--- config.mk ---
export PLATFORM = ihp-sg13g2
export DESIGN_NAME = mem_arbiter
export DESIGN_NICKNAME = d
export VERILOG_FILES = /design/src/rtl/mem_arbiter.sv
export SDC_FILE = /design/constraint.sdc
export NUM_CORES = 1
export LEC_CHECK = 0
export ABC_AREA = 1
export BUFFER_PORTS_ARGS = -buffer_cell sg13g2_buf_1
export CELL_PAD_IN_SITES_DETAIL_PLACEMENT = 1
export CELL_PAD_IN_SITES_GLOBAL_PLACEMENT = 1
export CORE_ASPECT_RATIO = 1.75
export CORE_MARGIN = 20
export CORE_UTILIZATION = 24
export CTS_CLUSTER_DIAMETER = 150
export DETAILED_ROUTE_END_ITERATION = 10
export PLACE_DENSITY_LB_ADDON = 0.1
export SLEW_MARGIN = 10
export SYNTH_ARGS = -nofsm -noshare
export SYNTH_HDL_FRONTEND = slang
export SYNTH_SLANG_ARGS = --single-unit
--- constraint.sdc ---
create_clock -name clk -period 1.24 [get_ports clk]
set_input_delay 0.062 -clock clk [delete_from_list [all_inputs] [get_ports clk]]
set_output_delay 0.062 -clock clk [all_outputs]
set_load 0.05 [all_outputs]
--- src/rtl/mem_arbiter.sv ---
// rtl/mem_arbiter.sv - single-port RAM arbiter sequencing loader boot and CPU/loader sharing
module mem_arbiter #(
  parameter int DATA_W      = 16,
  parameter int ADDR_W      = 9,
  parameter int RELEASE_CYC = 2,
  parameter int WAIT_W      = 8
) (
  input  logic              clk,
  input  logic              reset,
  input  logic              boot_mode,
  input  logic              boot_done,
  input  logic [1:0]        cpu_mem_cmd,
  input  logic [ADDR_W-1:0] cpu_mem_addr,
  input  logic [DATA_W-1:0] cpu_write_data,
  output logic [DATA_W-1:0] cpu_read_data,
  output logic              cpu_reset,
  input  logic              ext_req,
  input  logic              ext_we,
  input  logic [ADDR_W-1:0] ext_addr,
  input  logic [DATA_W-1:0] ext_wdata,
  output logic              ext_gnt,
  output logic              ext_rvalid,
  output logic [DATA_W-1:0] ext_rdata,
  output logic [WAIT_W-1:0] ext_wait_cnt,
  output logic [ADDR_W-1:0] ram_addr,
  output logic [DATA_W-1:0] ram_din,
  output logic              ram_write,
  input  logic [DATA_W-1:0] ram_dout
);

  localparam int REL_W = (RELEASE_CYC > 2) ? $clog2(RELEASE_CYC) : 1;

  localparam logic [1:0] CMD_MREAD  = 2'd1;
  localparam logic [1:0] CMD_MWRITE = 2'd3;

  typedef enum logic [1:0] {
    ST_BOOT    = 2'd0,
    ST_RELEASE = 2'd1,
    ST_RUN     = 2'd2
  } state_t;

  state_t           state;
  state_t           state_nxt;
  logic [REL_W-1:0] rel_cnt;
  logic [REL_W-1:0] rel_cnt_nxt;
  logic             cpu_busy;
  logic             cpu_wr;

  // The CPU only counts as a RAM user when it issues a real read or write.
  assign cpu_busy = (cpu_mem_cmd == CMD_MREAD) || (cpu_mem_cmd == CMD_MWRITE);
  assign cpu_wr   = (cpu_mem_cmd == CMD_MWRITE);

  // Both consumers see the RAM output directly; ext_rvalid qualifies the loader copy.
  assign cpu_read_data = ram_dout;
  assign ext_rdata     = ram_dout;

  // State and release-counter registers; boot_mode picks the post-reset state.
  always_ff @(posedge clk) begin
    if (reset) begin
      state   <= boot_mode ? ST_BOOT : ST_RELEASE;
      rel_cnt <= '0;
    end else begin
      state   <= state_nxt;
      rel_cnt <= rel_cnt_nxt;
    end
  end

  // Next-state logic, CPU reset, loader grant and RAM port mux.
  always_comb begin
    state_nxt   = state;
    rel_cnt_nxt = rel_cnt;
    cpu_reset   = 1'b1;
    ext_gnt     = 1'b0;
    ram_addr    = cpu_mem_addr;
    ram_din     = cpu_write_data;
    ram_write   = 1'b0;

    unique case (state)
      ST_BOOT: begin
        // Loader owns the RAM; a request coinciding with boot_done is still served.
        ext_gnt = ext_req;
        if (boot_done) begin
          state_nxt   = ST_RELEASE;
          rel_cnt_nxt = '0;
        end
      end
      ST_RELEASE: begin
        // RAM is quiet while the CPU is being brought out of reset.
        rel_cnt_nxt = rel_cnt + REL_W'(1);
        if (rel_cnt == REL_W'(RELEASE_CYC - 1)) begin
          state_nxt = ST_RUN;
        end
      end
      ST_RUN: begin
        // CPU has absolute priority; loader fills idle CPU cycles only.
        cpu_reset = 1'b0;
        ext_gnt   = ext_req && !cpu_busy;
        ram_write = cpu_wr;
      end
      default: begin
        // Unreachable encoding: recover through the release sequence.
        state_nxt   = ST_RELEASE;
        rel_cnt_nxt = '0;
      end
    endcase

    if (ext_gnt) begin
      ram_addr  = ext_addr;
      ram_din   = ext_wdata;
      ram_write = ext_we;
    end
  end

  // Read-data valid follows a granted loader read by one cycle, matching RAM latency.
  always_ff @(posedge clk) begin
    if (reset) begin
      ext_rvalid <= 1'b0;
    end else begin
      ext_rvalid <= ext_gnt && !ext_we;
    end
  end

  // Saturating count of loader stall cycles, cleared only by reset.
  always_ff @(posedge clk) begin
    if (reset) begin
      ext_wait_cnt <= '0;
    end else if (ext_req && !ext_gnt && (ext_wait_cnt != {WAIT_W{1'b1}})) begin
      ext_wait_cnt <= ext_wait_cnt + WAIT_W'(1);
    end
  end

endmodule

# ---- Word level (Yosys, flattened, before mapping)
# Index checks and enable logic that the tools add are counted.
dict set report word_totals {
  reg_bits 12
  input_bits 74
}
dict set report classes {
  add_sub_neg 2
  eq_ne 9
  mux 13
  bitwise_logic 1
  reduce_logical 11
}
# cell count
set ops {}
lappend ops {{$mux W16} 1}
lappend ops {{$mux W9} 1}
lappend ops {{$add A8 B1 Y8 const B} 1}
lappend ops {{$ne A8 B8 Y1 const B} 1}
lappend ops {{$mux W2} 3}
lappend ops {{$ne A3 B3 Y1 const B} 2}
lappend ops {{$pmux W2 S3} 1}
lappend ops {{$mux W1} 5}
lappend ops {{$eq A2 B1 Y1 const B} 2}
lappend ops {{$eq A2 B2 Y1 const B} 2}
lappend ops {{$logic_and A1 B1 Y1} 4}
lappend ops {{$ne A2 B2 Y1 const B} 2}
lappend ops {{$logic_not A1 Y1} 3}
lappend ops {{$pmux W1 S3} 1}
lappend ops {{$reduce_and A3 Y1} 1}
lappend ops {{$logic_not A2 Y1} 1}
lappend ops {{$pmux W1 S2} 1}
lappend ops {{$reduce_and A2 Y1} 1}
lappend ops {{$add A1 B1 Y1 const B} 1}
lappend ops {{$logic_or A1 B1 Y1} 1}
lappend ops {{$not A1 Y1} 1}

# ---- Logic depth before layout (Yosys ltp)
# Gate-level depths: netlist of run 1.
dict set report logic_depth {
  depth_word 8
  mapped_depth 9
  mapped_depth_nobuf 8
}

# ---- Worst setup path after synthesis of run 1
# Ideal clock, no wire load.
dict set report synth_path {
  path_type {reg-to-reg}
  from {register ext_wait_cnt[0]}
  to {register ext_wait_cnt[5]}
  arrival_time_ps 1083
  slack_ps 32
  stages_incl_launch_ff 8
  period_less_slack_ps 1208
  path_cell_list {dfrbpq_1 -> nand3_1 -> nor3_2 -> nand4_1 -> buf_4 -> nand2_2 -> nand2_1 -> a21oi_2}
}
dict set report synth_via {
  elab_chain_cells 2
  elab_cells_between_ends 3
  cone_classes {add/sub: 1; eq/ne: 1; reduce/logical: 1}
}
# item line
set synth_rtl {}
lappend synth_rtl {{start: declaration} 24} ;# output logic [WAIT_W-1:0] ext_wait_cnt,
lappend synth_rtl {{start signal: assignment} 128} ;# ext_wait_cnt <= ext_wait_cnt + WAIT_W'(1);
lappend synth_rtl {{parallel branches: the longest is 2 deep, another holds $add A8 B1 Y8} -}
# Parallel ways; which one is timed is not known.
# A chain may end at the register's enable or synchronous reset.

# ---- Worst setup path in the final report of run 1
dict set report layout_path {
  from {register state[1]}
  to {output port ram_addr[7]}
}
dict set report layout_via {
  elab_chain_cells 3
  elab_cells_between_ends 4
  cone_classes {eq/ne: 1; mux: 2; reduce/logical: 1}
}
# item line
set layout_rtl {}
lappend layout_rtl {{start: declaration} 42} ;# state_t state;
lappend layout_rtl {{start signal: assignment} 60} ;# state <= boot_mode ? ST_BOOT : ST_RELEASE;
lappend layout_rtl {{start signal: assignment} 63} ;# state <= state_nxt;
lappend layout_rtl {{$eq A2 B2 Y1 / $logic_not A2 Y1 (equally long branches)} 78} ;# unique case (state)
lappend layout_rtl {{$pmux W1 S2 *} 78}
lappend layout_rtl {{$mux W9 *} 107} ;# if (ext_gnt) begin
lappend layout_rtl {{end: declaration} 25} ;# output logic [ADDR_W-1:0] ram_addr,
# Mark *: on every way between the ends. The rest lies on a longest branch, timed or not.

==> results.toml, run 1 <==
[status]
status = "completed"

[clock_tree]
clkTransAtPathRegs_ps = 50
clkLatencyLatePin_ps = 170
cts.sinks = 12
cts_root_buffer = "buf_4"
cts_max_level = 1
cts_tree = "done"
cts_inserted_buffers = 3
clockBufferDepth = 2
holdBufCountCts = 0

[worst_setup_path]
startpoint_type = "flop"
required_ps = 1180
worstPathArrival_ps = 1120
reg2reg_depth = 7
endpoint_kind = "output port"
r2r_slack_ps = 150
r2r_end = "ext_wait_cnt[3]"
crit_type = "reg -> out"
rr_startpoint = "ext_wait_cnt[1]"
crit_fanout = 8

[die]
tap_cells = 0
fp.dieArea_mm2 = 0.0172
io_pins = 143
std_cell_rows = 30
coreArea_mm2 = 0.00767
die_y_um = 159
chipWidth_um = 108
start_util_pct = 25.4

[power]
switchingPower_mw = 0.462
seqPwrFrac_pct = 40.6
pwr-share-clk_pct = 12.4
switching_share_pct = 32.5
p_leak_nw = 292
combPwrFrac_pct = 46.9
irDropWorstVdd_mv = 3.25
p_per_area_mw_per_mm2 = 483
intPower_mw = 0.958

[drt]
wl_per_cell_um = 29.4
first_pass_iters = 4
wl_metal4_um = 88
routedLengthmetal2_mm = 3.22
dr_wl_metal3_mm = 3.47
first_iter_violations = 52
num_vias = 1181
drc = 0
ant_nets = 0
routed_via_density = 5.11
routed_wl_mm = 6.78

[worst_hold_path]
hp-start = "ext_we"
min_path_type = "in -> reg"
min_delay_path_depth = 2
min_to = "ext_rvalid"

[yosys]
synth_commonest_cells = "buf_1 (33), mux2_1 (25), inv_1 (15)"
ys_warn_count = 1
synth.area.top_cells = "dfrbpq_1 (30%), mux2_1 (23%), buf_1 (12%)"
ys_ff_latch = 12
synth_flop_cell = "dfrbpq_1"
seq_area_frac_synth_pct = 30.1
synth_area_mm2 = 0.00195
syn_inst = 146
synth_cell_types = 22
postSynthAreaPerCell_um2 = 13.4
synth_top_area_share_pct = 30.1
synth_area_leader_cell = "dfrbpq_1"
synth.most_common_cell = "buf_1"

[finish]
areaGrowthSynthToFinish_pct = 50.6
drive_above_1_share_pct = 16.9
fin_area_mm2 = 0.00294
antennaDiodeCount = 0
fin_util_pct = 38.3
final_nets = 307
multi_input_area_um2 = 989
nFillCells = 585
seq_area_um2 = 590
layout.cells.non_filler = 231

[sta]
hold_slack_ps = 16.7
fin_crit_ps = 1180
hold_viol = 0
final-max-slew-violation-count = 0
setup_ws_ps = 55.2
max-slew-margin-rel_pct = 90.5
setup_viol_count_final = 0
drv_fanout = 0
finClkSkew_ps = 0.461
fmax_mhz = 844
period_share_pct = 95.5
worst_pin_slew_ps = 239

[global_routing]
grt-ovfl-total = 0
grt_pass1_vias = 1219
grt_pass1_wl_mm = 9.79
grt_max_degree = 9
grt_use_total_pct = 5.39
grt_antenna_before_repair = 0

[placement]
dp_slack_ps = 54.2
post-dp-hpwl_mm = 6.06
place.gp.congestion = 0.656
io_buffers = 94
place_area_mm2 = 0.00270
dp.cells = 226

[run]
maxCapViolations = 0
-- registers in the layout, summed over array words and instances (netlist names) --
name and count:
rel_cnt 1, state 2, ext_wait_cnt 8, ext_rvalid 1
-- critical path, stage by stage, from the launching register on --
cell	delay [ps]
dfrbpq_2	190
nand2_1	40
inv_1	50
nor3_2	170
buf_8	140
buf_2	90
mux2_1	170
buf_8	100
-- metal layers --
metal,share of wire (%),vias to the layer above,track usage (%)
Metal5,0,-,0
Metal4,1.3,0,0.139
Metal3,51,23,9.50
Metal2,47,545,12.2
Metal1,-,613,-
-- worst max path at each step --
stage               startpoint         endpoint  cells after the start
2_1_floorplan  ext_wait_cnt[0]  ext_wait_cnt[5]                      7
3_3_place_gp          state[1]       ram_din[4]                      7
3_5_place_dp          state[1]      ram_addr[2]                      7
4_1_cts               state[1]      ram_addr[2]                      7
5_1_grt               state[1]      ram_addr[7]                      7
6_report              state[1]      ram_addr[7]                      7
-- area by class of cell --
class | instances | area share, %
clock buffer | 3 | 1.48
inverter | 16 | 3.02
multi-input combinational | 80 | 33.6
sequential | 12 | 20.1
tie | 12 | 2.96
timing repair buffer | 108 | 38.8
-- cell usage in the layout (no fill, tap or decap), types with 8 or more instances in the layout --
| cell | instances |
|---|---|
| buf_8 | 17 |
| nand3_1 | 10 |
| inv_1 | 15 |
| dfrbpq_1 | 11 |
| buf_1 | 82 |
| tiehi | 12 |
| nand2_1 | 13 |
| buf_4 | 8 |
| nor2_1 | 9 |
| mux2_1 | 25 |
-- per-stage QoR --
stage | TNS (ps) | power, mW
2_1_floorplan | 0 | 1.07
3_3_place_gp | 0 | 1.17
3_5_place_dp | 0 | 1.18
4_1_cts | -64.4 | 1.37
5_1_grt | -59.5 | 1.49
6_report | 0 | 1.42
-- power by group through the flow --
stage                     clock [mW]  combinational, mW  sequential, mW
after floorplan                    0              0.473           0.597
after global placement             0              0.587           0.583
after detailed placement           0              0.593           0.584
after CTS                      0.185              0.603           0.577
after global routing           0.200              0.708           0.580
final                          0.177              0.667           0.577
-- logic make-up after synthesis --
| kind of cell | count (synthesis) | share of synthesized area, % |
|---|---|---|
| compound gates | 11 | 6.51 |
| xor+xnor | 5 | 3.72 |
| buf+inv | 53 | 19.2 |
| flops | 12 | 30.1 |
| mux | 25 | 23.2 |
| other cells | 1 | 0.372 |
| simple gates | 39 | 16.8 |
-- timing repair --
action,CTS,global route
cloned,0,0
setup buffers,0,2
gates resized for setup,10,24
pin swaps,0,1
setup endpoints to repair,26,18
Power figures use the tool's default switching activity.
==> run 2: changes to the inputs <==
Settings changed: CORE_MARGIN 20 to unset.
==> run 2 against run 1 <==
Total power up 0.21%. Via count down 1.2%. Setup slack better by 21 ps. Highest routed layer unchanged. Count of clock-buffer cells in the layout unchanged. Critical endpoint is now ram_din[6]. Sequential power about the same. Combinational power up 0.6%.
==> results.toml, run 2 (synthesis results as in run 1) <==
[sta]
fmax_mhz = 860
fin_crit_ps = 1160
setup_viol_count_final = 0
rsz0062_at_grt = "false"
hold_slack_ps = 36.9
period_share_pct = 93.8
drv_fanout = 0
final-max-slew-violation-count = 0
finClkSkew_ps = 3.71
tns_ps = 0
hold_viol = 0
max-slew-margin-rel_pct = 90.4
worst_pin_slew_ps = 241

[power]
p_leak_nw = 305
finalPower_mw = 1.42
irDropWorstVdd_mv = 5.55
p_per_area_mw_per_mm2 = 481

[drt]
routed_wl_mm = 6.70
routedLengthmetal2_mm = 3.76
top_layer_used = "Metal4"
first_pass_iters = 4
wl_per_cell_um = 28.9
wl_metal4_um = 116
ant_nets = 0
num_vias = 1167
dr_wl_metal3_mm = 2.83
drc = 0
routed_via_density = 5.03
first_iter_violations = 64

[die]
start_util_pct = 24.6
tap_cells = 0
chipWidth_um = 103
coreArea_mm2 = 0.00793
fp.dieArea_mm2 = 0.0159
std_cell_rows = 31
die_y_um = 154
io_pins = 143

[worst_setup_path]
crit_fanout = 8
required_ps = 1180
startpoint_type = "flop"
crit_type = "reg -> out"
worstPathArrival_ps = 1100
endpoint_kind = "output port"

[worst_hold_path]
min_path_type = "in -> reg"

[global_routing]
grt-ovfl-total = 0
grt_pass1_vias = 1195
grt_pass1_wl_mm = 9.60
grt_max_degree = 9
grt_use_total_pct = 5.84
grt_antenna_before_repair = 0

[finish]
drive_above_1_share_pct = 18.5
antennaDiodeCount = 0
reg_top3 = "ext_wait_cnt: 8 flops, state: 2 flops"
layout_common_cells = "buf_1 (80), mux2_1 (25), buf_8 (21)"
final_nets = 308
fin_util_pct = 37.3
areaGrowthSynthToFinish_pct = 51.6
final_common_cell = "buf_1"
largest-register = "ext_wait_cnt"
largest_reg_flops = 8
fin_area_mm2 = 0.00296
nFillCells = 620

[placement]
place.gp.congestion = 0.547
io_buffers = 94
place_area_mm2 = 0.00284
post-dp-hpwl_mm = 6.00

[clock_tree]
cts.sinks = 12
clkLatencyLatePin_ps = 170
clkTransAtPathRegs_ps = 50
cts_inserted_buffers = 3
cts_tree = "done"
cts_root_buffer = "buf_4"
cts_max_level = 1
clockBufferDepth = 2

[run]
maxCapViolations = 0

[status]
status = "completed"
[run 2: cell type report]
| class | instances | area (um2) | share of cell area, % |
|---|---|---|---|
| tie cells | 12 | 87.1 | 2.94 |
| inverters | 16 | 90.7 | 3.07 |
| clock buffers | 3 | 43.5 | 1.47 |
| repair buffers | 109 | 1160 | 39.2 |
| multi-input cells | 80 | 989 | 33.4 |
| flip-flops and latches | 12 | 590 | 19.9 |
[run 2: critical path, stage by stage, from the launching register on]
cell      delay (ps)
dfrbpq_2         190
nand2_1           50
inv_2             40
nor3_2           110
buf_8            100
buf_2            140
mux2_1           210
buf_8            100
[run 2: where the power goes]
group          internal [mW]  total, mW  switching, mW
clock                 0.0893      0.178         0.0883
sequential             0.561      0.575         0.0137
combinational          0.307      0.671          0.364
[run 2: final timing paths]
path	from	endpoint	slack, ps	cells after the start
worst max-delay path	state[1]	ram_din[6]	80	7
worst max register to register	state[1]	ext_wait_cnt[5]	140	9
worst min register to register	rel_cnt	rel_cnt	310	2
worst min-delay path	ext_we	ext_rvalid	40	2
[run 2: metrics by stage]
step,cells,setup slack (ps)
global placement,226,126
finish,232,76.6
detailed placement,226,93.3
global route,232,1.87
CTS,229,13.2
floorplan,157,32.2
[run 2: what timing repair did]
action,in CTS,in global routing
gates resized for setup,9,6
hold buffers,0,0
cloned,0,0
pin swaps,0,2
endpoints found under the setup margin,20,13
setup buffers,0,3
[run 2: per-layer routing]
metal	up-vias	global-route usage (%)
Metal2	523	16.3
Metal1	617	-
Metal5	-	0
Metal4	0	0.0924
Metal3	27	8.08
==> run 3: changes to the inputs <==
Settings changed: CORE_UTILIZATION 24 to 25.
Clock period 1.24 ns to 1.4 ns, I/O delays scaled along.
==> run 3 against run 2 <==
Global-route usage decreased by 0.10 points. Core utilization decreased by 3.0 points. Routed wire length decreased by 4.7%. First-iteration DRC count decreased by 30%. Largest power group is now registers. Sequential share of layout area increased by 2.9 points.
==> results.toml, run 3 (synthesis results as in run 1) <==
[placement]
post-dp-hpwl_mm = 5.83
io_buffers = 94
place.gp.congestion = 0.652

[worst_setup_path]
reg2reg_depth = 7
critPathCapture = "ram_din[9]"
required_ps = 1330
worstPathArrival_ps = 1220
rr_startpoint = "ext_wait_cnt[1]"
r2r_end = "ext_wait_cnt[3]"
crit_type = "reg -> out"
startpoint_type = "flop"
r2r_slack_ps = 210
crit_fanout = 8
endpoint_kind = "output port"
crit_start = "state[1]"

[die]
chipWidth_um = 102
coreArea_mm2 = 0.00751
fp.dieArea_mm2 = 0.0155
die_y_um = 152
tap_cells = 0
std_cell_rows = 30
io_pins = 143
start_util_pct = 26.0

[clock_tree]
cts_root_buffer = "buf_4"
cts_inserted_buffers = 3
holdBufCountCts = 0
cts_tree = "done"
cts_max_level = 1
clkTransAtPathRegs_ps = 40
cts.sinks = 12
clockBufferDepth = 2
clkLatencyLatePin_ps = 180
postCtsSetupRepairBufs = 0

[sta]
setup_viol_count_final = 0
tns_ps = 0
hold_viol = 0
period_share_pct = 92.4
rsz0062_at_grt = "false"
fmax_mhz = 773
final-max-slew-violation-count = 0
finClkSkew_ps = 5.28
max-slew-margin-rel_pct = 90.5
hold_slack_ps = 30.1
fin_crit_ps = 1290
worst_pin_slew_ps = 238
drv_fanout = 0

[finish]
antennaDiodeCount = 0
final_common_cell = "buf_1"
largest_reg_flops = 8
areaGrowthSynthToFinish_pct = 32.1
largest-register = "ext_wait_cnt"
nFillCells = 606
layout_common_cells = "buf_1 (90), mux2_1 (25), inv_1 (15)"
drive_above_1_share_pct = 11.1
reg_top3 = "ext_wait_cnt: 8 flops, state: 2 flops"
fin_util_pct = 34.3
final_nets = 302

[drt]
routed_wl_mm = 6.39
ant_nets = 0
first_iter_violations = 45
drc = 0
first_pass_iters = 4
routed_via_density = 5.09
wl_per_cell_um = 28.3
num_vias = 1150

[power]
p_leak_nw = 292
p_per_area_mw_per_mm2 = 439
irDropWorstVdd_mv = 2.84
finalPower_mw = 1.13

[global_routing]
grt_pass1_wl_mm = 9.48
grt-ovfl-total = 0
grt_pass1_vias = 1220
grt_antenna_before_repair = 0
grt_max_degree = 9
grt_use_total_pct = 5.74

[run]
maxCapViolations = 0

[worst_hold_path]
min_delay_path_depth = 2
min_path_type = "in -> reg"

[status]
status = "completed"
## run 3: cell count changes in the layout (fill, tap and decap cells not counted), sizes merged
| cell | previous run | this run |
|---|---|---|
| buf | 112 | 106 |
## run 3: final cells by class
type	instances	area (um2)	area share [%]
Clock buffer	3	43.5	1.69
Inverter	16	88.9	3.45
Multi-Input combinational cell	80	989	38.4
Sequential cell	12	588	22.8
Tie cell	12	87.1	3.38
Timing Repair Buffer	103	782	30.3
## run 3: timing repair
action / 4_1_cts / 5_1_grt
cloned: 0 / 0
resized for setup: 3 / 10
endpoints found under the setup margin: 14 / 14
## run 3: worst min path at each step
stage	start	end
3_3_place_gp	ram_dout[13]	ext_rdata[13]
6_report	ext_we	ext_rvalid
4_1_cts	ext_we	ext_rvalid
3_5_place_dp	ram_dout[13]	ext_rdata[13]
2_1_floorplan	ext_we	ext_rvalid
5_1_grt	ext_we	ext_rvalid
## run 3: where the power goes
group          internal [mW]  switching, mW  total [mW]
clock network         0.0790         0.0765       0.156
registers              0.496         0.0152       0.511
logic                  0.166          0.299       0.465
total                  0.741          0.391        1.13
## run 3: critical path, cell delays in order (launching register included)
cell and delay (ps):
dfrbpq_1 190, nand2_1 40, inv_1 50, nor3_2 120, buf_4 160, buf_4 140
mux2_1 170, buf_1 190
## run 3: layer usage
| metal | GRT usage [%] | wire (um) | vias up |
|---|---|---|---|
| Metal3 | 9.58 | 3240 | 10 |
| Metal2 | 13.8 | 3110 | 537 |
| Metal1 | - | - | 603 |
| Metal4 | 0.0939 | 37 | 0 |
| Metal5 | 0 | 0 | - |
## run 3: metrics by stage
step	cells	setup slack (ps)	cell area, um2
2_1_floorplan	157	192	2030
5_1_grt	226	0.521	2580
3_5_place_dp	223	139	2500
4_1_cts	226	39.1	2560
3_3_place_gp	223	157	2500
6_report	226	106	2580
